This run uses the ASAP7 PDK with modified .lib files. The gates' delay, capacitance and power values were changed, so the results differ from those of the original ASAP7. The other PDK files (.lef, .gds, wire RC) are unchanged.

`src/rtl/lsu_pkg.sv`:
```
// Shared types and decode helpers for the load/store initiator.
// Build option: define LSU_MISALIGN_EN to split misaligned H/W accesses.
package lsu_pkg;

    typedef enum logic [2:0] {
        ST_IDLE  = 3'd0,
        ST_REQ0  = 3'd1,
        ST_WAIT0 = 3'd2,
        ST_REQ1  = 3'd3,
        ST_WAIT1 = 3'd4,
        ST_RESP  = 3'd5
    } state_t;

    localparam logic [2:0] F3_B  = 3'b000;
    localparam logic [2:0] F3_H  = 3'b001;
    localparam logic [2:0] F3_W  = 3'b010;
    localparam logic [2:0] F3_BU = 3'b100;
    localparam logic [2:0] F3_HU = 3'b101;

    // Access size in bytes from funct3[1:0].
    function automatic logic [2:0] size_decode(input logic [1:0] sz);
        case (sz)
            2'b00:   return 3'd1;
            2'b01:   return 3'd2;
            default: return 3'd4;
        endcase
    endfunction

    function automatic logic f3_legal(input logic [2:0] f3, input logic we);
        return (f3 == F3_B) || (f3 == F3_H) || (f3 == F3_W) ||
               (!we && ((f3 == F3_BU) || (f3 == F3_HU)));
    endfunction

endpackage

```
`src/rtl/lsu_load_align.sv`:
```
// Load data extraction: picks the addressed bytes out of {word1, word0}
// and sign- or zero-extends them according to funct3.
module lsu_load_align
    import lsu_pkg::*;
(
    input  logic [31:0] i_word0,
    input  logic [31:0] i_word1,
    input  logic [1:0]  i_off,
    input  logic [2:0]  i_funct3,
    output logic [31:0] o_data
);

    logic [31:0] w_shifted;

    assign w_shifted = 32'({i_word1, i_word0} >> {i_off, 3'b000});

    always_comb begin
        o_data = w_shifted;
        case (i_funct3)
            F3_B:    o_data = {{24{w_shifted[7]}}, w_shifted[7:0]};
            F3_H:    o_data = {{16{w_shifted[15]}}, w_shifted[15:0]};
            F3_BU:   o_data = {24'b0, w_shifted[7:0]};
            F3_HU:   o_data = {16'b0, w_shifted[15:0]};
            default: o_data = w_shifted;
        endcase
    end

endmodule

```
`src/rtl/lsu_initiator.sv`:
```
// Load/store initiator: one core request becomes one (or, with LSU_MISALIGN_EN,
// two) word-aligned memory transactions; returns extended load data.
module lsu_initiator
    import lsu_pkg::*;
#(
    parameter int ADDR_WIDTH = 32,
    parameter int DATA_WIDTH = 32
) (
    input  logic                  clk,
    input  logic                  rst_n,
    input  logic                  req_valid,
    output logic                  req_ready,
    input  logic                  req_we,
    input  logic [2:0]            req_funct3,
    input  logic [ADDR_WIDTH-1:0] req_addr,
    input  logic [DATA_WIDTH-1:0] req_wdata,
    output logic                  resp_valid,
    output logic [DATA_WIDTH-1:0] resp_rdata,
    output logic                  resp_err,
    output logic                  mem_req,
    input  logic                  mem_gnt,
    output logic                  mem_we,
    output logic [ADDR_WIDTH-1:0] mem_addr,
    output logic [3:0]            mem_be,
    output logic [DATA_WIDTH-1:0] mem_wdata,
    input  logic                  mem_rvalid,
    input  logic [DATA_WIDTH-1:0] mem_rdata,
    output state_t                o_dbg_state
);

    state_t                r_state, w_nxt_state;
    logic [2:0]            r_funct3, w_nxt_funct3;
    logic [1:0]            r_off, w_nxt_off;
    logic                  r_mem_req, w_nxt_mem_req;
    logic                  r_mem_we, w_nxt_mem_we;
    logic [ADDR_WIDTH-1:0] r_mem_addr, w_nxt_mem_addr;
    logic [3:0]            r_mem_be, w_nxt_mem_be;
    logic [DATA_WIDTH-1:0] r_mem_wdata, w_nxt_mem_wdata;
    logic                  r_resp_valid, w_nxt_resp_valid;
    logic                  r_resp_err, w_nxt_resp_err;
    logic [DATA_WIDTH-1:0] r_resp_rdata, w_nxt_resp_rdata;

    logic [2:0]            w_size;
    logic [1:0]            w_off;
    logic [7:0]            w_be8;
    logic                  w_err_req;
    logic [DATA_WIDTH-1:0] w_wdata0;
    logic [DATA_WIDTH-1:0] w_al_word0, w_al_word1, w_load_data;

    // Lane mask spans two words: [3:0] for the first access, [7:4] for the spill.
    assign w_size   = size_decode(req_funct3[1:0]);
    assign w_off    = req_addr[1:0];
    assign w_be8    = ((8'd1 << w_size) - 8'd1) << w_off;
    assign w_wdata0 = req_wdata << {w_off, 3'b000};

`ifdef LSU_MISALIGN_EN
    logic [3:0]            r_be1, w_nxt_be1;
    logic [DATA_WIDTH-1:0] r_wdata1, w_nxt_wdata1;
    logic [DATA_WIDTH-1:0] r_word0, w_nxt_word0;
    logic [DATA_WIDTH-1:0] w_wdata1;

    assign w_wdata1   = req_wdata >> (6'd32 - {1'b0, w_off, 3'b000});
    assign w_err_req  = !f3_legal(req_funct3, req_we);
    assign w_al_word0 = (r_state == ST_WAIT1) ? r_word0 : mem_rdata;
    assign w_al_word1 = mem_rdata;
`else
    assign w_err_req  = !f3_legal(req_funct3, req_we) || (|w_be8[7:4]);
    assign w_al_word0 = mem_rdata;
    assign w_al_word1 = '0;
`endif

    lsu_load_align u_align (
        .i_word0  (w_al_word0),
        .i_word1  (w_al_word1),
        .i_off    (r_off),
        .i_funct3 (r_funct3),
        .o_data   (w_load_data)
    );

    always_comb begin
        w_nxt_state      = r_state;
        w_nxt_funct3     = r_funct3;
        w_nxt_off        = r_off;
        w_nxt_mem_req    = r_mem_req;
        w_nxt_mem_we     = r_mem_we;
        w_nxt_mem_addr   = r_mem_addr;
        w_nxt_mem_be     = r_mem_be;
        w_nxt_mem_wdata  = r_mem_wdata;
        w_nxt_resp_valid = 1'b0;
        w_nxt_resp_err   = r_resp_err;
        w_nxt_resp_rdata = r_resp_rdata;
`ifdef LSU_MISALIGN_EN
        w_nxt_be1        = r_be1;
        w_nxt_wdata1     = r_wdata1;
        w_nxt_word0      = r_word0;
`endif
        case (r_state)
            ST_IDLE: begin
                if (req_valid) begin
                    w_nxt_funct3 = req_funct3;
                    w_nxt_off    = w_off;
`ifdef LSU_MISALIGN_EN
                    w_nxt_be1    = w_be8[7:4];
                    w_nxt_wdata1 = w_wdata1;
`endif
                    if (w_err_req) begin
                        w_nxt_state      = ST_RESP;
                        w_nxt_resp_valid = 1'b1;
                        w_nxt_resp_err   = 1'b1;
                        w_nxt_resp_rdata = '0;
                    end else begin
                        w_nxt_state     = ST_REQ0;
                        w_nxt_mem_req   = 1'b1;
                        w_nxt_mem_we    = req_we;
                        w_nxt_mem_addr  = {req_addr[ADDR_WIDTH-1:2], 2'b00};
                        w_nxt_mem_be    = w_be8[3:0];
                        w_nxt_mem_wdata = w_wdata0;
                    end
                end
            end
            ST_REQ0: begin
                if (mem_gnt) begin
                    w_nxt_mem_req = 1'b0;
                    w_nxt_state   = ST_WAIT0;
                end
            end
            ST_WAIT0: begin
                if (mem_rvalid) begin
`ifdef LSU_MISALIGN_EN
                    if (r_be1 != 4'b0000) begin
                        w_nxt_word0     = mem_rdata;
                        w_nxt_state     = ST_REQ1;
                        w_nxt_mem_req   = 1'b1;
                        w_nxt_mem_addr  = r_mem_addr + ADDR_WIDTH'(4);
                        w_nxt_mem_be    = r_be1;
                        w_nxt_mem_wdata = r_wdata1;
                    end else
`endif
                    begin
                        w_nxt_state      = ST_RESP;
                        w_nxt_resp_valid = 1'b1;
                        w_nxt_resp_err   = 1'b0;
                        w_nxt_resp_rdata = r_mem_we ? '0 : w_load_data;
                    end
                end
            end
`ifdef LSU_MISALIGN_EN
            ST_REQ1: begin
                if (mem_gnt) begin
                    w_nxt_mem_req = 1'b0;
                    w_nxt_state   = ST_WAIT1;
                end
            end
            ST_WAIT1: begin
                if (mem_rvalid) begin
                    w_nxt_state      = ST_RESP;
                    w_nxt_resp_valid = 1'b1;
                    w_nxt_resp_err   = 1'b0;
                    w_nxt_resp_rdata = r_mem_we ? '0 : w_load_data;
                end
            end
`endif
            ST_RESP: w_nxt_state = ST_IDLE;
            default: w_nxt_state = ST_IDLE;
        endcase
    end

    always_ff @(posedge clk or negedge rst_n) begin
        if (!rst_n) begin
            r_state      <= ST_IDLE;
            r_funct3     <= '0;
            r_off        <= '0;
            r_mem_req    <= 1'b0;
            r_mem_we     <= 1'b0;
            r_mem_addr   <= '0;
            r_mem_be     <= '0;
            r_mem_wdata  <= '0;
            r_resp_valid <= 1'b0;
            r_resp_err   <= 1'b0;
            r_resp_rdata <= '0;
`ifdef LSU_MISALIGN_EN
            r_be1        <= '0;
            r_wdata1     <= '0;
            r_word0      <= '0;
`endif
        end else begin
            r_state      <= w_nxt_state;
            r_funct3     <= w_nxt_funct3;
            r_off        <= w_nxt_off;
            r_mem_req    <= w_nxt_mem_req;
            r_mem_we     <= w_nxt_mem_we;
            r_mem_addr   <= w_nxt_mem_addr;
            r_mem_be     <= w_nxt_mem_be;
            r_mem_wdata  <= w_nxt_mem_wdata;
            r_resp_valid <= w_nxt_resp_valid;
            r_resp_err   <= w_nxt_resp_err;
            r_resp_rdata <= w_nxt_resp_rdata;
`ifdef LSU_MISALIGN_EN
            r_be1        <= w_nxt_be1;
            r_wdata1     <= w_nxt_wdata1;
            r_word0      <= w_nxt_word0;
`endif
        end
    end

    // Core handshake: a request transfers on req_valid & req_ready; responses
    // are single-cycle pulses with no backpressure.
    assign req_ready   = (r_state == ST_IDLE);
    assign resp_valid  = r_resp_valid;
    assign resp_rdata  = r_resp_rdata;
    assign resp_err    = r_resp_err;
    assign mem_req     = r_mem_req;
    assign mem_we      = r_mem_we;
    assign mem_addr    = r_mem_addr;
    assign mem_be      = r_mem_be;
    assign mem_wdata   = r_mem_wdata;
    assign o_dbg_state = r_state;

endmodule

```
`config.mk`:
```
export PLATFORM = asap7
export DESIGN_NAME = lsu_initiator
export DESIGN_NICKNAME = d
export VERILOG_FILES = /design/src/rtl/lsu_pkg.sv /design/src/rtl/lsu_load_align.sv /design/src/rtl/lsu_initiator.sv
export SDC_FILE = /design/constraint.sdc
export NUM_CORES = 1
export LEC_CHECK = 0
export BUFFER_PORTS_ARGS = -buffer_cell BUFx4_ASAP7_75t_R
export CAP_MARGIN = 20
export CORE_MARGIN = 2.5
export CORE_UTILIZATION = 52
export CORNER = TC
export CTS_CLUSTER_SIZE = 30
export DETAILED_ROUTE_END_ITERATION = 10
export HOLD_SLACK_MARGIN = 6.0
export PLACE_DENSITY = 0.79
export SLEW_MARGIN = 40
export SYNTH_ARGS = -nofsm -noshare
export SYNTH_HDL_FRONTEND = slang
export SYNTH_HIERARCHICAL = 1
export SYNTH_MINIMUM_KEEP_SIZE = 0
export SYNTH_SLANG_ARGS = --single-unit
export TC_NLDM_LIB_FILES = /design/modified/asap7sc7p5t_AO_RVT_TT_nldm_211120.lib /design/modified/asap7sc7p5t_INVBUF_RVT_TT_nldm_220122.lib /design/modified/asap7sc7p5t_OA_RVT_TT_nldm_211120.lib /design/modified/asap7sc7p5t_SIMPLE_RVT_TT_nldm_211120.lib /design/modified/asap7sc7p5t_SEQ_RVT_TT_nldm_220123.lib
export TNS_END_PERCENT = 100
```
`constraint.sdc`:
```
# times in ps, capacitances in fF
create_clock -name clk -period 570 [get_ports clk]
set_input_delay 114 -clock clk [delete_from_list [all_inputs] [get_ports clk]]
set_output_delay 114 -clock clk [all_outputs]
set_load 10 [all_outputs]
```
`asap7_excerpts/config.mk`:
```
# From asap7/config.mk (excerpt)
# The design's config.mk overrides what is set with ?=.
export DONT_USE_CELLS          = *x1p*_ASAP7* *xp*_ASAP7*
export DONT_USE_CELLS          += SDF* ICG*
export PLACE_DENSITY ?= 0.60
export MIN_ROUTING_LAYER       ?= M2
export MIN_CLK_ROUTING_LAYER   ?= M4
export MAX_ROUTING_LAYER       ?= M7
```
`asap7_excerpts/tech.lef`:
```
# From asap7/lef/asap7_tech_1x_201209.lef (excerpt)
LAYER M1
  TYPE ROUTING ;
  DIRECTION VERTICAL ;
  PITCH 0.036 ;
  WIDTH 0.018 ;
END M1
LAYER M2
  TYPE ROUTING ;
  DIRECTION HORIZONTAL ;
  WIDTH 0.018 ;
  PITCH 0.045 0.036 ;
END M2
LAYER M3
  TYPE ROUTING ;
  DIRECTION VERTICAL ;
  PITCH 0.036 ;
  WIDTH 0.018 ;
END M3
LAYER M4
  TYPE ROUTING ;
  DIRECTION HORIZONTAL ;
  PITCH 0.048 ;
  WIDTH 0.024 ;
END M4
LAYER M5
  TYPE ROUTING ;
  DIRECTION VERTICAL ;
  PITCH 0.048 ;
  WIDTH 0.024 ;
END M5
LAYER M6
  TYPE ROUTING ;
  DIRECTION HORIZONTAL ;
  PITCH 0.064 ;
  WIDTH 0.032 ;
END M6
LAYER M7
  TYPE ROUTING ;
  DIRECTION VERTICAL ;
  PITCH 0.064 ;
  WIDTH 0.032 ;
  TYPE ROUTING ;
  DIRECTION VERTICAL ;
END M7
# From asap7/lef/asap7sc7p5t_28_R_1x_220121a.lef (excerpt)
SITE asap7sc7p5t
  CLASS CORE ;
  SIZE 0.054 BY 0.270 ;
END asap7sc7p5t
```
`asap7_excerpts/setRC.tcl`:
```
# From asap7/setRC.tcl (excerpt)
# Resistance in kohm and capacitance in fF, per um of wire. Final timing uses extracted values instead.
set_layer_rc -layer M2 -resistance 4.62311E-02 -capacitance 1.84542E-01
set_layer_rc -layer M3 -resistance 3.63251E-02 -capacitance 1.53955E-01
set_layer_rc -layer M4 -resistance 2.03083E-02 -capacitance 1.89434E-01
set_layer_rc -layer M5 -resistance 1.93005E-02 -capacitance 1.71593E-01
set_layer_rc -layer M6 -resistance 1.18619E-02 -capacitance 1.76146E-01
set_layer_rc -layer M7 -resistance 1.25311E-02 -capacitance 1.47030E-01
set_wire_rc -signal -resistance 3.23151E-02 -capacitance 1.73323E-01
set_wire_rc -clock -resistance 5.13971E-02 -capacitance 1.44549E-01
```
`asap7_excerpts/modified/cells.lib`:
```
/* Modified .lib (not the original ASAP7 values) */
/* An excerpt, not the whole library; the values are the modified ones that the flow read. It holds,
   for a selection of cell families, the type with the most instances after synthesis (run 1). Some
   cells of the worst setup path after layout (run 1) are included. Delay tables are given for some
   arcs of that path, cut to the rows and columns near its slews and loads. Where several tables fit
   an arc's edges, the slowest sets its delay; tables that set no delay on this path are left out.
   Further tables are examples, with their first few index points only. All files have the units and
   conditions of the first. Everything else is left out. */
/* /design/modified/asap7sc7p5t_AO_RVT_TT_nldm_211120.lib (modified) */
library (asap7sc7p5t_AO_RVT_TT_nldm_211120) {
  delay_model : table_lookup;
  capacitive_load_unit (1,ff);
  leakage_power_unit : "1pW";
  time_unit : "1ps";
  voltage_unit : "1V";
  nom_voltage : 0.7;
  lu_table_template (delay_template_7x7_x1) {
    variable_1 : input_net_transition;
    variable_2 : total_output_net_capacitance;
  }
  power_lut_template (power_template_7x7_x1) {
    variable_1 : input_transition_time;
    variable_2 : total_output_net_capacitance;
  }
  cell (AO21x1_ASAP7_75t_R) {
    area : 0.08748;
    leakage_power () {
      value : 67.9465;
    }
    pin (Y) {
      direction : output;
      function : "(A1 * A2) + (B)";
      timing () {
        related_pin : "A2";
        timing_sense : positive_unate;
        timing_type : combinational;
        cell_rise (delay_template_7x7_x1) {
          index_1 ("5, 10, 20, 40");
          index_2 ("0.72, 1.44, 2.88");
          values ( \
            "18.3161, 21.9146, 28.4575", \
            "19.9788, 23.5699, 30.1171", \
            "23.1332, 26.7112, 33.2866", \
            "27.5052, 31.1776, 37.9213" \
          );
        }
      }
      internal_power () {
        related_pin : "B";
        when : "(!A1 * !A2)";
        rise_power (power_template_7x7_x1) {
          index_1 ("5, 10");
          index_2 ("0.72, 1.44, 2.88");
          values ( \
            "0.0677182, 0.0704344, 0.0726582", \
            "0.064931, 0.0674938, 0.0697993" \
          );
        }
      }
    }
    pin (A1) {
      direction : input;
      capacitance : 0.767314;
      rise_capacitance : 0.767314;
      fall_capacitance : 0.755521;
    }
    pin (A2) {
      direction : input;
      capacitance : 0.786628;
      rise_capacitance : 0.786628;
      fall_capacitance : 0.786062;
    }
    pin (B) {
      direction : input;
      capacitance : 0.787617;
      rise_capacitance : 0.779024;
      fall_capacitance : 0.787617;
    }
  }
}
/* /design/modified/asap7sc7p5t_INVBUF_RVT_TT_nldm_220122.lib (modified) */
library (asap7sc7p5t_INVBUF_RVT_TT_nldm_211120) {
  lu_table_template (delay_template_7x7_x1) {
    variable_1 : input_net_transition;
    variable_2 : total_output_net_capacitance;
  }
  cell (BUFx2_ASAP7_75t_R) {
    area : 0.0729;
    leakage_power () {
      value : 107.777;
    }
    pin (Y) {
      direction : output;
      function : "A";
    }
    pin (A) {
      direction : input;
      capacitance : 0.59305;
      rise_capacitance : 0.59305;
      fall_capacitance : 0.592995;
    }
  }
  cell (BUFx6f_ASAP7_75t_R) {
    area : 0.1458;
    pin (Y) {
      direction : output;
      function : "A";
      timing () {
        related_pin : "A";
        timing_sense : positive_unate;
        timing_type : combinational;
        cell_fall (delay_template_7x7_x1) {
          index_1 ("20, 40");
          index_2 ("23.04, 46.08, 92.16");
          values ( \
            "35.6498, 49.0957, 75.6294", \
            "42.2746, 55.7027, 82.3698" \
          );
        }
      }
    }
    pin (A) {
      direction : input;
      capacitance : 1.33519;
      rise_capacitance : 1.33388;
      fall_capacitance : 1.33519;
    }
  }
  cell (INVx1_ASAP7_75t_R) {
    area : 0.04374;
    leakage_power () {
      value : 47.5777;
    }
    pin (Y) {
      direction : output;
      function : "!A";
    }
    pin (A) {
      direction : input;
      capacitance : 0.725316;
      rise_capacitance : 0.725316;
      fall_capacitance : 0.724987;
    }
  }
  cell (INVx3_ASAP7_75t_R) {
    area : 0.0729;
    pin (Y) {
      direction : output;
      function : "!A";
      timing () {
        related_pin : "A";
        timing_sense : negative_unate;
        timing_type : combinational;
        cell_fall (delay_template_7x7_x1) {
          index_1 ("40, 80");
          index_2 ("1.44, 2.88, 5.76, 11.52");
          values ( \
            "14.7172, 19.6048, 26.9866, 38.0138", \
            "19.0046, 25.8185, 36.0867, 51.3339" \
          );
        }
      }
    }
    pin (A) {
      direction : input;
      capacitance : 2.06723;
      rise_capacitance : 2.06592;
      fall_capacitance : 2.06723;
    }
  }
}
/* /design/modified/asap7sc7p5t_OA_RVT_TT_nldm_211120.lib (modified) */
library (asap7sc7p5t_OA_RVT_TT_nldm_211120) {
  lu_table_template (delay_template_7x7_x1) {
    variable_1 : input_net_transition;
    variable_2 : total_output_net_capacitance;
  }
  power_lut_template (power_template_7x7_x1) {
    variable_1 : input_transition_time;
    variable_2 : total_output_net_capacitance;
  }
  cell (OA211x2_ASAP7_75t_R) {
    area : 0.11664;
    leakage_power () {
      value : 72.8852;
    }
    pin (Y) {
      direction : output;
      function : "(A1 * B * C) + (A2 * B * C)";
      timing () {
        related_pin : "C";
        timing_sense : positive_unate;
        timing_type : combinational;
        when : "(A1 * A2 * B)";
        cell_fall (delay_template_7x7_x1) {
          index_1 ("80, 160, 320");
          index_2 ("2.88, 5.76");
          values ( \
            "85.9643, 94.1051", \
            "114.78, 123.726", \
            "156.1, 166.029" \
          );
        }
      }
      internal_power () {
        related_pin : "C";
        when : "(!A1 * A2 * B)";
        rise_power (power_template_7x7_x1) {
          index_1 ("5, 10, 20");
          index_2 ("1.44, 2.88");
          values ( \
            "0.184276, 0.190328", \
            "0.182345, 0.188535", \
            "0.180971, 0.186685" \
          );
        }
      }
    }
    pin (A1) {
      direction : input;
      capacitance : 0.53202;
      rise_capacitance : 0.526604;
      fall_capacitance : 0.53202;
    }
    pin (A2) {
      direction : input;
      capacitance : 0.56343;
      rise_capacitance : 0.56315;
      fall_capacitance : 0.56343;
    }
    pin (B) {
      direction : input;
      capacitance : 0.429255;
      rise_capacitance : 0.429255;
      fall_capacitance : 0.422428;
    }
    pin (C) {
      direction : input;
      capacitance : 0.440855;
      rise_capacitance : 0.440855;
      fall_capacitance : 0.431483;
    }
  }
}
/* /design/modified/asap7sc7p5t_SIMPLE_RVT_TT_nldm_211120.lib (modified) */
library (asap7sc7p5t_SIMPLE_RVT_TT_nldm_211120) {
  lu_table_template (delay_template_7x7_x1) {
    variable_1 : input_net_transition;
    variable_2 : total_output_net_capacitance;
  }
  cell (AND2x2_ASAP7_75t_R) {
    area : 0.08748;
    leakage_power () {
      value : 70.3994;
    }
    pin (Y) {
      direction : output;
      function : "(A * B)";
      timing () {
        related_pin : "A";
        timing_sense : positive_unate;
        timing_type : combinational;
        cell_rise (delay_template_7x7_x1) {
          index_1 ("10, 20");
          index_2 ("1.44, 2.88, 5.76");
          values ( \
            "21.8869, 25.6746, 32.3006", \
            "24.3346, 28.1157, 34.7249" \
          );
        }
      }
    }
    pin (A) {
      direction : input;
      capacitance : 0.657323;
      rise_capacitance : 0.657323;
      fall_capacitance : 0.63934;
    }
    pin (B) {
      direction : input;
      capacitance : 0.715798;
      rise_capacitance : 0.715394;
      fall_capacitance : 0.715798;
    }
  }
  cell (NAND2x1_ASAP7_75t_R) {
    area : 0.08748;
    leakage_power () {
      value : 77.5502;
    }
    pin (Y) {
      direction : output;
      function : "(!A) + (!B)";
      timing () {
        related_pin : "A";
        timing_sense : negative_unate;
        timing_type : combinational;
        cell_rise (delay_template_7x7_x1) {
          index_1 ("5, 10, 20");
          index_2 ("0.72, 1.44, 2.88");
          values ( \
            "10.0658, 12.9411, 18.5491", \
            "11.7297, 14.6994, 20.2887", \
            "15.2782, 18.1919, 23.8505" \
          );
        }
      }
    }
    pin (A) {
      direction : input;
      capacitance : 0.910968;
      rise_capacitance : 0.910968;
      fall_capacitance : 0.877653;
    }
    pin (B) {
      direction : input;
      capacitance : 0.911105;
      rise_capacitance : 0.909736;
      fall_capacitance : 0.911105;
    }
  }
  cell (NOR2x1_ASAP7_75t_R) {
    area : 0.08748;
    leakage_power () {
      value : 75.4978;
    }
    pin (Y) {
      direction : output;
      function : "(!A * !B)";
      timing () {
        related_pin : "A";
        timing_sense : negative_unate;
        timing_type : combinational;
        cell_rise (delay_template_7x7_x1) {
          index_1 ("5, 10");
          index_2 ("0.72, 1.44");
          values ( \
            "8.9263, 11.6247", \
            "10.3724, 13.0921" \
          );
        }
      }
    }
    pin (A) {
      direction : input;
      capacitance : 1.22166;
      rise_capacitance : 1.17577;
      fall_capacitance : 1.22166;
    }
    pin (B) {
      direction : input;
      capacitance : 1.24096;
      rise_capacitance : 1.24096;
      fall_capacitance : 1.23795;
    }
  }
  cell (OR3x2_ASAP7_75t_R) {
    area : 0.10206;
    leakage_power () {
      value : 89.4269;
    }
    pin (Y) {
      direction : output;
      function : "(A) + (B) + (C)";
      timing () {
        related_pin : "B";
        timing_sense : positive_unate;
        timing_type : combinational;
        cell_rise (delay_template_7x7_x1) {
          index_1 ("10, 20, 40");
          index_2 ("1.44, 2.88, 5.76");
          values ( \
            "22.9142, 27.1402, 34.9116", \
            "27.1968, 31.3993, 39.1669", \
            "33.8887, 38.1788, 46.0608" \
          );
        }
      }
    }
    pin (A) {
      direction : input;
      capacitance : 0.703837;
      rise_capacitance : 0.703837;
      fall_capacitance : 0.702953;
    }
    pin (B) {
      direction : input;
      capacitance : 0.655823;
      rise_capacitance : 0.642292;
      fall_capacitance : 0.655823;
    }
    pin (C) {
      direction : input;
      capacitance : 0.690759;
      rise_capacitance : 0.676985;
      fall_capacitance : 0.690759;
    }
  }
  cell (TIEHIx1_ASAP7_75t_R) {
    area : 0.04374;
    leakage_power () {
      value : 0.412112;
    }
    pin (H) {
      direction : output;
      function : "1";
    }
  }
}
/* /design/modified/asap7sc7p5t_SEQ_RVT_TT_nldm_220123.lib (modified) */
library (asap7sc7p5t_SEQ_RVT_TT_nldm_220123) {
  lu_table_template (delay_template_7x7) {
    variable_1 : input_net_transition;
    variable_2 : total_output_net_capacitance;
  }
  power_lut_template (passive_power_template_7x1) {
    variable_1 : input_transition_time;
  }
  cell (DFFASRHQNx1_ASAP7_75t_R) {
    area : 0.37908;
    leakage_power () {
      value : 138.506;
    }
    pin (QN) {
      direction : output;
      function : "IQN";
      timing () {
        related_pin : "CLK";
        timing_sense : non_unate;
        timing_type : rising_edge;
        cell_rise (delay_template_7x7) {
          index_1 ("20, 40, 80");
          index_2 ("1.44, 2.88");
          values ( \
            "92.9681, 105.842", \
            "101.369, 114.259", \
            "113.301, 126.191" \
          );
        }
      }
    }
    pin (CLK) {
      direction : input;
      capacitance : 0.55085;
      rise_capacitance : 0.55085;
      fall_capacitance : 0.548704;
      internal_power () {
        when : "(!D * !RESETN * !SETN * !QN)";
        rise_power (passive_power_template_7x1) {
          index_1 ("5, 10, 20");
          values ( \
            "0.229632, 0.227133, 0.222936" \
          );
        }
      }
    }
    pin (D) {
      direction : input;
      capacitance : 0.668398;
      rise_capacitance : 0.668398;
      fall_capacitance : 0.664918;
    }
    pin (RESETN) {
      direction : input;
      capacitance : 0.88035;
      rise_capacitance : 0.88035;
      fall_capacitance : 0.877416;
    }
    pin (SETN) {
      direction : input;
      capacitance : 1.28455;
      rise_capacitance : 1.28192;
      fall_capacitance : 1.28455;
    }
    ff (IQN,IQNN) {
      clear : "!SETN";
      clocked_on : "CLK";
      next_state : "!D";
      preset : "!RESETN";
    }
  }
}
```
The following results are with the modified .lib, not the original.
After elaboration in Yosys (flattened, before gate mapping):

Index checks and enable logic that the tools add are counted.

* bits of input ports: 105
* register bits after elaboration: 110
* output and inout port bits: 108

* bitwise operators: 1
* shift-type cells: 4
* mux-type cells: 24
* $add $sub $neg: 1
* reduce and logical (&&, ||, !) cells: 20
* equal/unequal tests: 15

Operators with widths (count)
* $mux 32: 4
* $pmux 32 s4: 1
* $pmux 32 s2: 1
* $shl 32x5->32: 1
* $shr 32x5->32: 1
* $eq 3x3->1 const B: 4
* $mux 3: 4
* $eq 3x1->1 const B: 3
* $logic_not 3->1: 3
* $mux 1: 9
* $pmux 3 s3: 1
* $ne 2x2->1 const B: 4
* $reduce_and 4->1: 2
* $shl 1x3->8 const A: 1
* $shl 8x2->8: 1
* $sub 8x1->8 const B: 1
* $eq 3x2->1 const B: 2
* $pmux 1 s2: 3
* $pmux 3 s2: 1
* $reduce_and 3->1: 2
* $logic_or 1x1->1: 5
* $reduce_bool 2->1: 2
* $reduce_or 4->1: 1
* $eq 2x1->1 const B: 1
* 6 further kinds: 7

Depth between registers and ports, before layout:

Gate-level depths: netlist (run 1).

* depth in word-level cells: 10
* gate-level depth with buffers: 9

Cells and area by module:

Netlist (run 1), hierarchy kept.

Modules (own cells, without submodules)
* lsu_initiator: area an instance 82.989 sq um, cells an instance 607, instances 1, sequential area each 41.699 sq um
* lsu_load_align: area an instance 22.147 sq um, cells an instance 224, instances 1, sequential area each 0.000 sq um

Worst setup path before layout (run 1):

OpenSTA, ideal clock, no wires.

* path kind: register to register
* start: reg r_off[1]
* end: reg r_resp_rdata[16] (netlist: resp_rdata[16])
* arrival: 390.8 ps
* period minus slack after synthesis: 404.0 ps
* path slack: 166.0 ps
* library setup time: 13.2 ps
* cell stages (with the launch flop): 9
* cells stage by stage: DFFASRHQNx1 -> INVx1 -> INVx2 -> AOI21x1 -> AOI211x1 -> BUFx6f -> OR3x2 -> AND2x2 -> AO21x1

* cells in the longest elaborated chain, start to end: 5

Ends and longest elaborated chain
* from (decl): line lsu_initiator.sv:33 `logic [1:0] r_off, w_nxt_off;`
* from (signal assigned): line lsu_initiator.sv:189 `r_off <= w_nxt_off;`
* $shr 32x5->32: line lsu_load_align.sv:15 `assign w_shifted = 32'({i_word1, i_word0} >> {i_off, 3'b000});`
* $pmux 32 s4: line lsu_load_align.sv:19 `case (i_funct3)`
* named net w_load_data[16]: line lsu_initiator.sv:48 `logic [DATA_WIDTH-1:0] w_al_word0, w_al_word1, w_load_data;`
* $mux 32: line lsu_initiator.sv:143 `w_nxt_resp_rdata = r_mem_we ? '0 : w_load_data;`
* $mux 32: line lsu_initiator.sv:128 `if (mem_rvalid) begin`
* $pmux 32 s2: line lsu_initiator.sv:97 `case (r_state)`
* to (signal assigned): line lsu_initiator.sv:197 `r_resp_rdata <= w_nxt_resp_rdata;`
* to (decl): line lsu_initiator.sv:41 `logic [DATA_WIDTH-1:0] r_resp_rdata, w_nxt_resp_rdata;`

The timed path passes the listed nets, and every way through them passes these cells. The select of a mux whose other input is x is not followed.
A chain may end at the register's enable or synchronous reset.

Final worst setup path (run 1):

* start: reg r_off[0]
* end: reg r_resp_rdata[18] (netlist: resp_rdata[18])

The elaborated chain is that of the path after synthesis.

Use of the excerpt's cells after synthesis (run 1):

Instances and area
* INVx1: count 147, area 6.430 sq um
* AO21x1: count 132, area 11.547 sq um
* DFFASRHQNx1: count 110, area 41.699 sq um
* AND2x2: count 85, area 7.436 sq um
* OA211x2: count 73, area 8.515 sq um
* BUFx2: count 49, area 3.572 sq um
* NAND2x1: count 37, area 3.237 sq um
* OR3x2: count 12, area 1.225 sq um
* BUFx6f: count 7, area 1.021 sq um
* NOR2x1: count 3, area 0.262 sq um
* TIEHIx1: count 1, area 0.044 sq um
* types not in the excerpt (18): count 175, area 20.150 sq um
* all cells: count 831, area 105.136 sq um

Cell delays on the worst setup path of the routed design (run 1):

Loads are pin plus wire capacitance. Wire resistance can move a delay away from a plain table lookup.

* path kind: register to register
* clock arrival at the launching flip-flop: 74.1 ps

Arc by arc
* DFFASRHQNx1: timing arc CLK to QN, edges rise to rise, input wire delay 0.0 ps, input transition 35.4 ps, load capacitance 2.12 fF, cell delay 105.5 ps, arrival at the output 179.6 ps
* INVx3: timing arc A to Y, edges rise to fall, input wire delay 0.2 ps, input transition 49.7 ps, load capacitance 4.16 fF, cell delay 24.6 ps, arrival at the output 204.3 ps
* BUFx6f: timing arc A to Y, edges fall to fall, input wire delay 0.2 ps, input transition 29.0 ps, load capacitance 55.56 fF, cell delay 47.7 ps, arrival at the output 252.3 ps
* OA211x2: timing arc C to Y, edges fall to fall, input wire delay 8.8 ps, input transition 86.3 ps, load capacitance 3.32 fF, cell delay 89.3 ps, arrival at the output 350.4 ps
* AOI211x1: timing arc B to Y, edges fall to rise, input wire delay 0.5 ps, input transition 29.5 ps, load capacitance 5.24 fF, cell delay 49.1 ps, arrival at the output 400.0 ps
* BUFx3: timing arc A to Y, edges rise to rise, input wire delay 1.1 ps, input transition 94.2 ps, load capacitance 4.97 fF, cell delay 41.9 ps, arrival at the output 443.0 ps
* BUFx3: timing arc A to Y, edges rise to rise, input wire delay 0.5 ps, input transition 22.5 ps, load capacitance 4.43 fF, cell delay 26.7 ps, arrival at the output 470.3 ps
* OR3x2: timing arc B to Y, edges rise to rise, input wire delay 0.5 ps, input transition 18.8 ps, load capacitance 0.78 fF, cell delay 24.7 ps, arrival at the output 495.5 ps
* AND2x2: timing arc A to Y, edges rise to rise, input wire delay 0.1 ps, input transition 12.2 ps, load capacitance 0.92 fF, cell delay 21.0 ps, arrival at the output 516.6 ps
* AO21x1: timing arc A2 to Y, edges rise to rise, input wire delay 0.1 ps, input transition 12.9 ps, load capacitance 0.91 fF, cell delay 21.8 ps, arrival at the output 538.5 ps

* arrival: 538.6 ps
* data required time: 623.7 ps
* path slack: 85.1 ps

The following results are with the modified .lib, not the original.
==> flow_summary.toml, run 1 <==
[outcome]
status = "finished, final reports clean"

[synthesis]
ys_async_sr_fraction_pct = 100.0
synthAdderAreaFrac_pct = 0
yosys_warnings = 33
syn_inst = 831
avgSynthCellArea_um2 = 0.1265
synthesis.area_um2 = 105.1
ys.flop_type = "DFFASRHQNx1"
synth-xor-area-share_pct = 0
yosys_register_bits = 110
synth_comb_area_leader = "compound AO/OA/AOI/OAI gates"
ys_seq_area_share_pct = 39.66
synth_compound_area_share_pct = 32.15
synth-simple-area-share_pct = 16.07
synth_cell_type_count = 29

[global_route]
first_global_vias = 7699
grt_overflow = 0
grt_usage_pct = 9.049
grt_pass1_wl_um = 4267
grt_max_degree = 74

[timing]
period_needed_ps = 484.9
period_share_pct = 85.07
tightest_slew_ps = 184.4
setup-tns-final_ps = 0
relSlewSlack_pct = 42.39
fin_skew_ps = 6.178
hold_viol_final = 0
rsz0062_at_grt = "no"
fmax_ghz = 2.062
final_max_slew_viol_count = 0
setup_viol = 0

[cells_and_area]
num-fill-cells = 1127
diodes = 0
finalNonFillerCells = 1254
nets = 1254
drive_above_1_share_pct = 39.06
area_growth_pct = 27.22

[route]
routed_wirelength_um = 2824
drt-initial-drc-count = 316
drtPass1Iterations = 4
drc = 0
avgViaCountPerCell = 6.899
wl_per_cell_um = 2.252
drt.antenna.violating_nets = 0
dr_total_vias = 8651

[floorplan]
num_rows = 51
die_h_um = 19.22
initial_utilization_pct = 53.97
ios = 213
core_region_area_um2 = 194.8
die-area_um2 = 369.4
die_w_um = 19.22

[pwr]
p_leak_nw = 65.25
power_density_nw_per_um2 = 11440
p_sw_share_pct = 58.66
max-vdd-ir-drop_uv = 3767
p_comb_share_pct = 70.5
clockPowerShare_pct = 7.3
internal_power_w = 0.0006327
p_seq_share_pct = 22.1
power.switching_w = 0.0008978

[clock_tree]
cts.sinks = 110
clock_path_buffers = 2
ctsHoldBuffers = 0
clk_pin_slew_ps = 39
cts.htree.levels = 3
clk_latency_ps = 74
cts_buffers = 9
cts_tree = "built"
cts.repair.resized = 0
cts_root_buf = "BUFx4"
postCtsSetupRepairBufs = 0

[setup_path]
startpoint = "r_off[0]"
required_ps = 624
rr_worst_depth = 9
rrSetupSlack_ps = 85
reg2reg_from = "r_off[0]"
cp.arrival_ps = 539
worstSetupPathType = "reg -> reg"
cp-end-kind = "register"
cp-start-kind = "register"
critPathMaxFanout = 73

[place]
port_buffers = 210
gp_congestion = 0.5623
dp.cells = 1240
dpl.hpwl_um = 2202

[run]
drv_cap = 0

[hold_path]
hold_path_class = "in -> async"
-- final timing paths --
kind / to
max: resp_rdata[18]
min: mem_addr[17]
max reg2reg: resp_rdata[18]
min reg2reg: mem_wdata[8]
max in group asynchronous: mem_be[3]
min in group clk: mem_wdata[4]
-- cell type report --
cell class	count	area, um2	share of cell area, %
Tie cell	153	6.692	5.003
Clock inverter	5	0.9477	0.7085
Multi-Input combinational cell	497	50.69	37.90
Sequential cell	110	41.70	31.18
Inverter	150	6.707	5.014
Tap cell	102	2.974	2.224
Clock buffer	9	0.9185	0.6867
Timing Repair Buffer	228	23.12	17.29
-- per-layer routing --
| layer | GRT usage [%] | up-vias | wire length (um) |
|---|---|---|---|
| M4 | 4.545 | 151 | 441 |
| M6 | 0 | 0 | 0 |
| M1 | - | 3244 | - |
| M2 | 20.40 | 4553 | 968 |
| M5 | 4.457 | 0 | 243 |
| M3 | 15.51 | 703 | 1170 |
| M7 | 0 | - | 0 |
-- worst max-delay path: stages, from the launching register on --
cell and delay, ps:
DFFASRHQNx1 105, INVx3 25, BUFx6f 48, OA211x2 89, AOI211x1 49, BUFx3 42
BUFx3 27, OR3x2 25, AND2x2 21, AO21x1 22
-- cells in the final DEF, fill, tap and decap left out --
cell          synthesis  layout
OR3x1                 9       9
OA21x2               22      22
CKINVDCx5p33          0       2
AND2x2               85      85
OR4x1                 1       1
INVx6                 0       1
AOI211x1             11      11
AND2x4                1       1
OAI22x1               9       9
AO211x2               8       8
INVx5                 0       1
OA211x2              73      73
NAND2x1              37      37
TIELOx1               1      43
AND3x1               38      38
AO22x1               16      16
AND4x1                2       2
OR3x2                12      12
AOI21x1              25      25
BUFx4                 0     219
OR2x2                 2       2
INVx1               147     145
INVx3                 0       1
INVx4                 2       3
OAI21x1              10      10
INVx2                 1       2
NOR2x1                3       3
TIEHIx1               1     110
BUFx3                16      16
DFFASRHQNx1         110     110
AO21x1              132     132
BUFx6f                7       2
AOI221x1              1       1
-- metrics by stage --
stage | util (%) | hold slack, ps | total power, W | instance area [um2] | worst slack [ps]
6_report | 68.66 | 32.82 | 0.001531 | 133.8 | 85.11
5_1_grt | 68.66 | 35.32 | 0.001587 | 133.8 | 72.79
3_3_place_gp | 67.61 | 88.71 | 0.001424 | 131.7 | 83.04
2_1_floorplan | - | 82.04 | 0.001240 | 111.7 | 166.0
3_5_place_dp | 67.70 | 89.23 | 0.001431 | 131.9 | 77.75
4_1_cts | 68.66 | 39.60 | 0.001539 | 133.8 | 87.91
-- cells by family (layout without fill, tap and decap cells) --
kind of cell,Yosys count,in the layout
buffers and inverters,222,392
and+or+nand+nor,190,190
DFF,110,110
AOI/OAI and AO/OA,307,307
other,2,153
-- state kept, by name, indices dropped and copies added, names as in the netlist --
name	flops
o_dbg_state	3
r_funct3	3
r_off	2
mem_wdata	32
mem_addr	30
resp_rdata	32
mem_req	1
resp_valid	1
mem_be	4
resp_err	1
mem_we	1
-- power groups by stage --
stage / logic [W] / registers [W] / clock network (W)
floorplan: 0.000907 / 0.000332 / 0
global placement: 0.00108 / 0.000344 / 0
detailed placement: 0.00109 / 0.000346 / 0
CTS: 0.00109 / 0.000339 / 0.000113
global route: 0.00112 / 0.000344 / 0.000118
finish: 0.00108 / 0.000339 / 0.000112
-- synthesized netlist by cell type (all sizes together) (2+ instances only) --
cell	instances	area share, %
AND2	86	7.2
AND3	38	3.2
AND4	2	0.19
AO21	132	11
AO211	8	1.8
AO22	16	2.0
AOI21	25	2.8
AOI211	11	1.8
BUF	72	5.7
DFFASRHQN	110	40
INV	150	6.3
NAND2	37	3.1
NOR2	3	0.25
OA21	22	2.1
OA211	73	8.1
OAI21	10	1.1
OAI22	9	1.2
OR2	2	0.17
OR3	21	1.9
Note: power is estimated with default switching activity, not from simulation.
==> inputs of run 2 (changes only) <==
--- a/config.mk
+++ b/config.mk
@@ -14,6 +14,7 @@
 export DETAILED_ROUTE_END_ITERATION = 10
 export HOLD_SLACK_MARGIN = 6.0
 export PLACE_DENSITY = 0.79
+export RECOVER_POWER = 25
 export SLEW_MARGIN = 40
 export SYNTH_ARGS = -nofsm -noshare
 export SYNTH_HDL_FRONTEND = slang
The following results are with the modified .lib, not the original.
==> run 2 against run 1 <==
Combinational power about the same. Die area unchanged. Critical endpoint unchanged. Power about the same. Clock skew up 0.16 ps. Critical path depth unchanged. First-iteration DRC count fell by 1.6%. Final cell count did not move. Via count hardly changed. Worst hold slack better by 19 ps. Global-route usage is the same. Sequential share of layout area hardly changed. Register-to-register slack is essentially flat. Critical path type unchanged.
==> flow_summary.toml, run 2 (same netlist as run 1, synthesis figures left out) <==
[place]
port_buffers = 210
dpl.hpwl_um = 2202
post-place-ws_ps = 77.75
gp_congestion = 0.5623
place_area_um2 = 131.9

[pwr]
max-vdd-ir-drop_uv = 3767
p_sw_share_pct = 58.66
clockPowerShare_pct = 7.3
p_comb_share_pct = 70.5
internal_power_w = 0.0006327
p_seq_share_pct = 22.2
power.switching_w = 0.0008979
power_density_nw_per_um2 = 11450
p_leak_nw = 65.10

[clock_tree]
clk_latency_ps = 74
cts.repair.resized = 0
clk_pin_slew_ps = 39
cts_buffers = 9
cts_tree = "built"
cts_root_buf = "BUFx4"
clock_path_buffers = 2
postCtsSetupRepairBufs = 0
cts.sinks = 110
cts.htree.levels = 3
ctsHoldBuffers = 0

[cells_and_area]
final_area_um2 = 133.7
diodes = 0
layout_commonest_cell = "BUFx4"
multi_input_area_um2 = 50.69
drive_above_1_share_pct = 39.06
area_growth_pct = 27.13
final_cell_mix = "BUFx4 (218), INVx1 (145), AO21x1 (132), DFFASRHQNx1 (110), TIEHIx1 (110)"
ff_latch_area_um2 = 41.70
nets = 1254
num-fill-cells = 1130
fin_util_pct = 68.61

[timing]
setup_viol = 0
hold_viol_final = 0
final_max_slew_viol_count = 0
setup_ws_ps = 85.11
period_needed_ps = 484.9
fin_skew_ps = 6.339
holdWs_ps = 52.23
relSlewSlack_pct = 1.691
rsz0062_at_grt = "no"
fmax_ghz = 2.062
tightest_slew_ps = 314.6
setup-tns-final_ps = 0
period_share_pct = 85.07

[route]
wl_m4_um = 441
avgViaCountPerCell = 6.897
wl_per_cell_um = 2.252
m3_length_um = 1170
drc = 0
drt-initial-drc-count = 311
dr_total_vias = 8649
drtPass1Iterations = 4
routed_wirelength_um = 2824
wl_m2_um = 969
drt.antenna.violating_nets = 0

[floorplan]
die-area_um2 = 369.4
die_h_um = 19.22
core_region_area_um2 = 194.8
ios = 213
die_w_um = 19.22
num_rows = 51
initial_utilization_pct = 53.97

[setup_path]
worstSetupPathType = "reg -> reg"
required_ps = 624
cp-start-kind = "register"
cp.arrival_ps = 539
cp-end-kind = "register"
critPathMaxFanout = 73

[global_route]
grt_usage_pct = 9.049
grt_pass1_wl_um = 4267
grt_overflow = 0
grt_max_degree = 74
first_global_vias = 7699

[hold_path]
hold_path_class = "in -> reg"

[run]
drv_cap = 0

[outcome]
status = "finished, final reports clean"
==> run 2: layout make-up <==
| type | count | share of cell area, % |
|---|---|---|
| tie | 153 | 5.007 |
| sequential | 110 | 31.20 |
| tap | 102 | 2.225 |
| timing repair buffer | 228 | 17.22 |
| clock inverter | 5 | 0.7091 |
| inverter | 150 | 5.018 |
| multi-input combinational | 497 | 37.93 |
| clock buffer | 9 | 0.6872 |
==> run 2: layer usage <==
layer | up-vias | share of wire [%] | GRT usage (%)
M1 | 3244 | - | -
M2 | 4551 | 34 | 20.40
M3 | 703 | 41 | 15.51
M4 | 151 | 16 | 4.545
M5 | 0 | 8.6 | 4.457
M6 | 0 | 0 | 0
M7 | - | 0 | 0
==> run 2: path summary, 6_finish.rpt <==
| path | from | end | slack, ps | cells past startpoint |
|---|---|---|---|---|
| min in group asynchronous | rst_n | mem_addr[17] | 63 | 1 |
| max in group asynchronous | rst_n | mem_be[3] | 244 | 2 |
| worst max-delay path | r_off[0] | resp_rdata[18] | 85 | 9 |
| worst min-delay path | req_wdata[4] | mem_wdata[4] | 52 | 2 |
| worst max register to register | r_off[0] | resp_rdata[18] | 85 | 9 |
| worst min register to register | mem_wdata[8] | mem_wdata[8] | 86 | 1 |
==> run 2: per-stage QoR <==
stage	total power, W	instances
2_1_floorplan	0.001240	982
3_3_place_gp	0.001424	1238
3_5_place_dp	0.001431	1240
4_1_cts	0.001539	1254
5_1_grt	0.001587	1254
6_report	0.001531	1254
==> run 2: power groups by stage <==
stage / clock [W] / combinational [W] / sequential [W]
after floorplan: 0 / 0.000907 / 0.000332
after global placement: 0 / 0.00108 / 0.000344
after detailed placement: 0 / 0.00109 / 0.000346
after CTS: 0.000113 / 0.00109 / 0.000339
after global routing: 0.000118 / 0.00112 / 0.000344
final: 0.000112 / 0.00108 / 0.000339
==> run 2: critical path, stage by stage (launching register included) <==
cell and delay [ps]:
DFFASRHQNx1 105, INVx3 25, BUFx6f 48, OA211x2 89, AOI211x1 49, BUFx3 42, BUFx3 27, OR3x2 25
AND2x2 21, AO21x1 22
==> inputs of run 3 (changes only) <==
--- a/config.mk
+++ b/config.mk
@@ -7,6 +7,7 @@
 export LEC_CHECK = 0
 export BUFFER_PORTS_ARGS = -buffer_cell BUFx4_ASAP7_75t_R
 export CAP_MARGIN = 20
+export CORE_ASPECT_RATIO = 2
 export CORE_MARGIN = 2.5
 export CORE_UTILIZATION = 52
 export CORNER = TC
@@ -14,7 +15,7 @@
 export DETAILED_ROUTE_END_ITERATION = 10
 export HOLD_SLACK_MARGIN = 6.0
 export PLACE_DENSITY = 0.79
-export RECOVER_POWER = 25
+export RECOVER_POWER = 50
 export SLEW_MARGIN = 40
 export SYNTH_ARGS = -nofsm -noshare
 export SYNTH_HDL_FRONTEND = slang
The following results are with the modified .lib, not the original.
==> run 3 against run 2 <==
Power is 0.47% lower. Global-route usage is 0.064 points higher. Final cell count is 3.8% higher. Clock skew is 0.080 ps higher. Design area is 0.12% higher. Critical endpoint is now mem_wdata[15].
==> flow_summary.toml, run 3 (same netlist as run 1, synthesis figures left out) <==
[route]
drc = 0
dr_total_vias = 8569
wl_m2_um = 907
wl_m4_um = 393
drt.antenna.violating_nets = 0
drtPass1Iterations = 4
routed_wirelength_um = 2911
m3_length_um = 1459
drt-initial-drc-count = 217
wl_per_cell_um = 2.236
avgViaCountPerCell = 6.581

[clock_tree]
cts.sinks = 110
cts_buffers = 9
clock_path_buffers = 2
cts_root_buf = "BUFx4"
clk_pin_slew_ps = 34
cts.htree.levels = 3
cts.repair.resized = 0
ctsHoldBuffers = 0
postCtsSetupRepairBufs = 0
cts_tree = "built"
clk_latency_ps = 77

[setup_path]
reg2reg_from = "o_dbg_state[1]"
cp-start-kind = "input port"
worst_setup_path_endpoint = "mem_wdata[15]"
worstSetupPathType = "in -> reg"
cp-end-kind = "register"
rrSetupSlack_ps = 91
required_ps = 614
startpoint = "req_addr[0]"
reg2reg_to = "resp_rdata[16]"
cp.arrival_ps = 554
rr_worst_depth = 6
critPathMaxFanout = 51

[global_route]
grt_pass1_wl_um = 4400
grt_max_degree = 71
first_global_vias = 7919
use_m4_pct = 4.689
m2_usage_pct = 17.20
grt_util_m3_pct = 19.08
grt_overflow = 0
grt_usage_pct = 9.113
grt_most_used_layer = "M3"

[floorplan]
num_rows = 73
die_h_um = 25.11
initial_utilization_pct = 53.39
die-area_um2 = 378.0
die_w_um = 15.05
core_region_area_um2 = 196.9
ios = 213

[pwr]
power_density_nw_per_um2 = 11380
max-vdd-ir-drop_uv = 4864
p_leak_nw = 63.20

[timing]
fmax_ghz = 1.960
period_share_pct = 89.51
hold_viol_final = 0
setup-tns-final_ps = 0
relSlewSlack_pct = 15.34
fin_skew_ps = 6.419
tightest_slew_ps = 270.9
setup_viol = 0
period_needed_ps = 510.2
setup_ws_ps = 59.80
final_max_slew_viol_count = 0
holdWs_ps = 9.710
rsz0062_at_grt = "no"

[place]
dpl.hpwl_um = 2339
post-place-ws_ps = 99.81
port_buffers = 210
gp_congestion = 0.5601
place_area_um2 = 133.8

[cells_and_area]
fin_util_pct = 67.96
final_area_um2 = 133.8
final_cell_mix = "BUFx4 (174), INVx1 (145), AO21x1 (132), DFFASRHQNx1 (110), TIEHIx1 (110)"
area_growth_pct = 27.28
drive_above_1_share_pct = 39.27
nets = 1256
layout_commonest_cell = "BUFx4"
diodes = 0

[outcome]
status = "finished, final reports clean"

[hold_path]
hold_path_class = "in -> async"

[run]
drv_cap = 0
run 3: changes by cell type in the layout (fill, tap and decap cells not counted), sizes merged:
cell	before	now
BUF	237	240
CKINVDC	2	0
INV	153	156
run 3: worst max-delay path: stages:
cell      delay, ps
BUFx2            76
OR2x2            73
AOI221x1         43
BUFx2           103
AND2x4           76
OAI22x1          24
run 3: cell type report:
cell class	count	area (um2)
fill	1147	63.09
tap	146	4.257
clock buffer	10	0.9914
inverter	150	6.707
clock inverter	6	0.4520
tie	153	6.692
multi-input combinational	497	50.69
timing repair buffer	230	22.32
sequential	110	41.70
run 3: where the power goes:
group          total [W]  leakage, nW  switching (W)  internal [W]
Sequential      0.000339         8.50      0.0000489      0.000291
Clock           0.000107         1.35      0.0000862     0.0000210
Combinational    0.00108         53.3       0.000764      0.000313
run 3: how the worst min path moves through the flow:
stage	startpoint	endpoint	slack [ps]	cells past startpoint
4_1_cts	rst_n	resp_valid	10	1
6_report	rst_n	resp_valid	10	1
2_1_floorplan	rst_n	mem_addr[10]	82	0
3_3_place_gp	mem_wdata[8]	mem_wdata[8]	89	1
3_5_place_dp	mem_wdata[12]	mem_wdata[12]	90	1
5_1_grt	rst_n	resp_valid	3	1
run 3: layer usage:
layer / vias to the layer above / share of wire [%]
M1: 3250 / -
M2: 4622 / 31
M3: 585 / 50
M4: 110 / 14
M5: 2 / 5.2
M6: 0 / 0
M7: - / 0
run 3: through the flow:
stage | power (W) | instances
after floorplan | 0.001240 | 982
after global placement | 0.001426 | 1282
after detailed placement | 0.001433 | 1284
after CTS | 0.001538 | 1300
after global routing | 0.001576 | 1302
final | 0.001523 | 1302
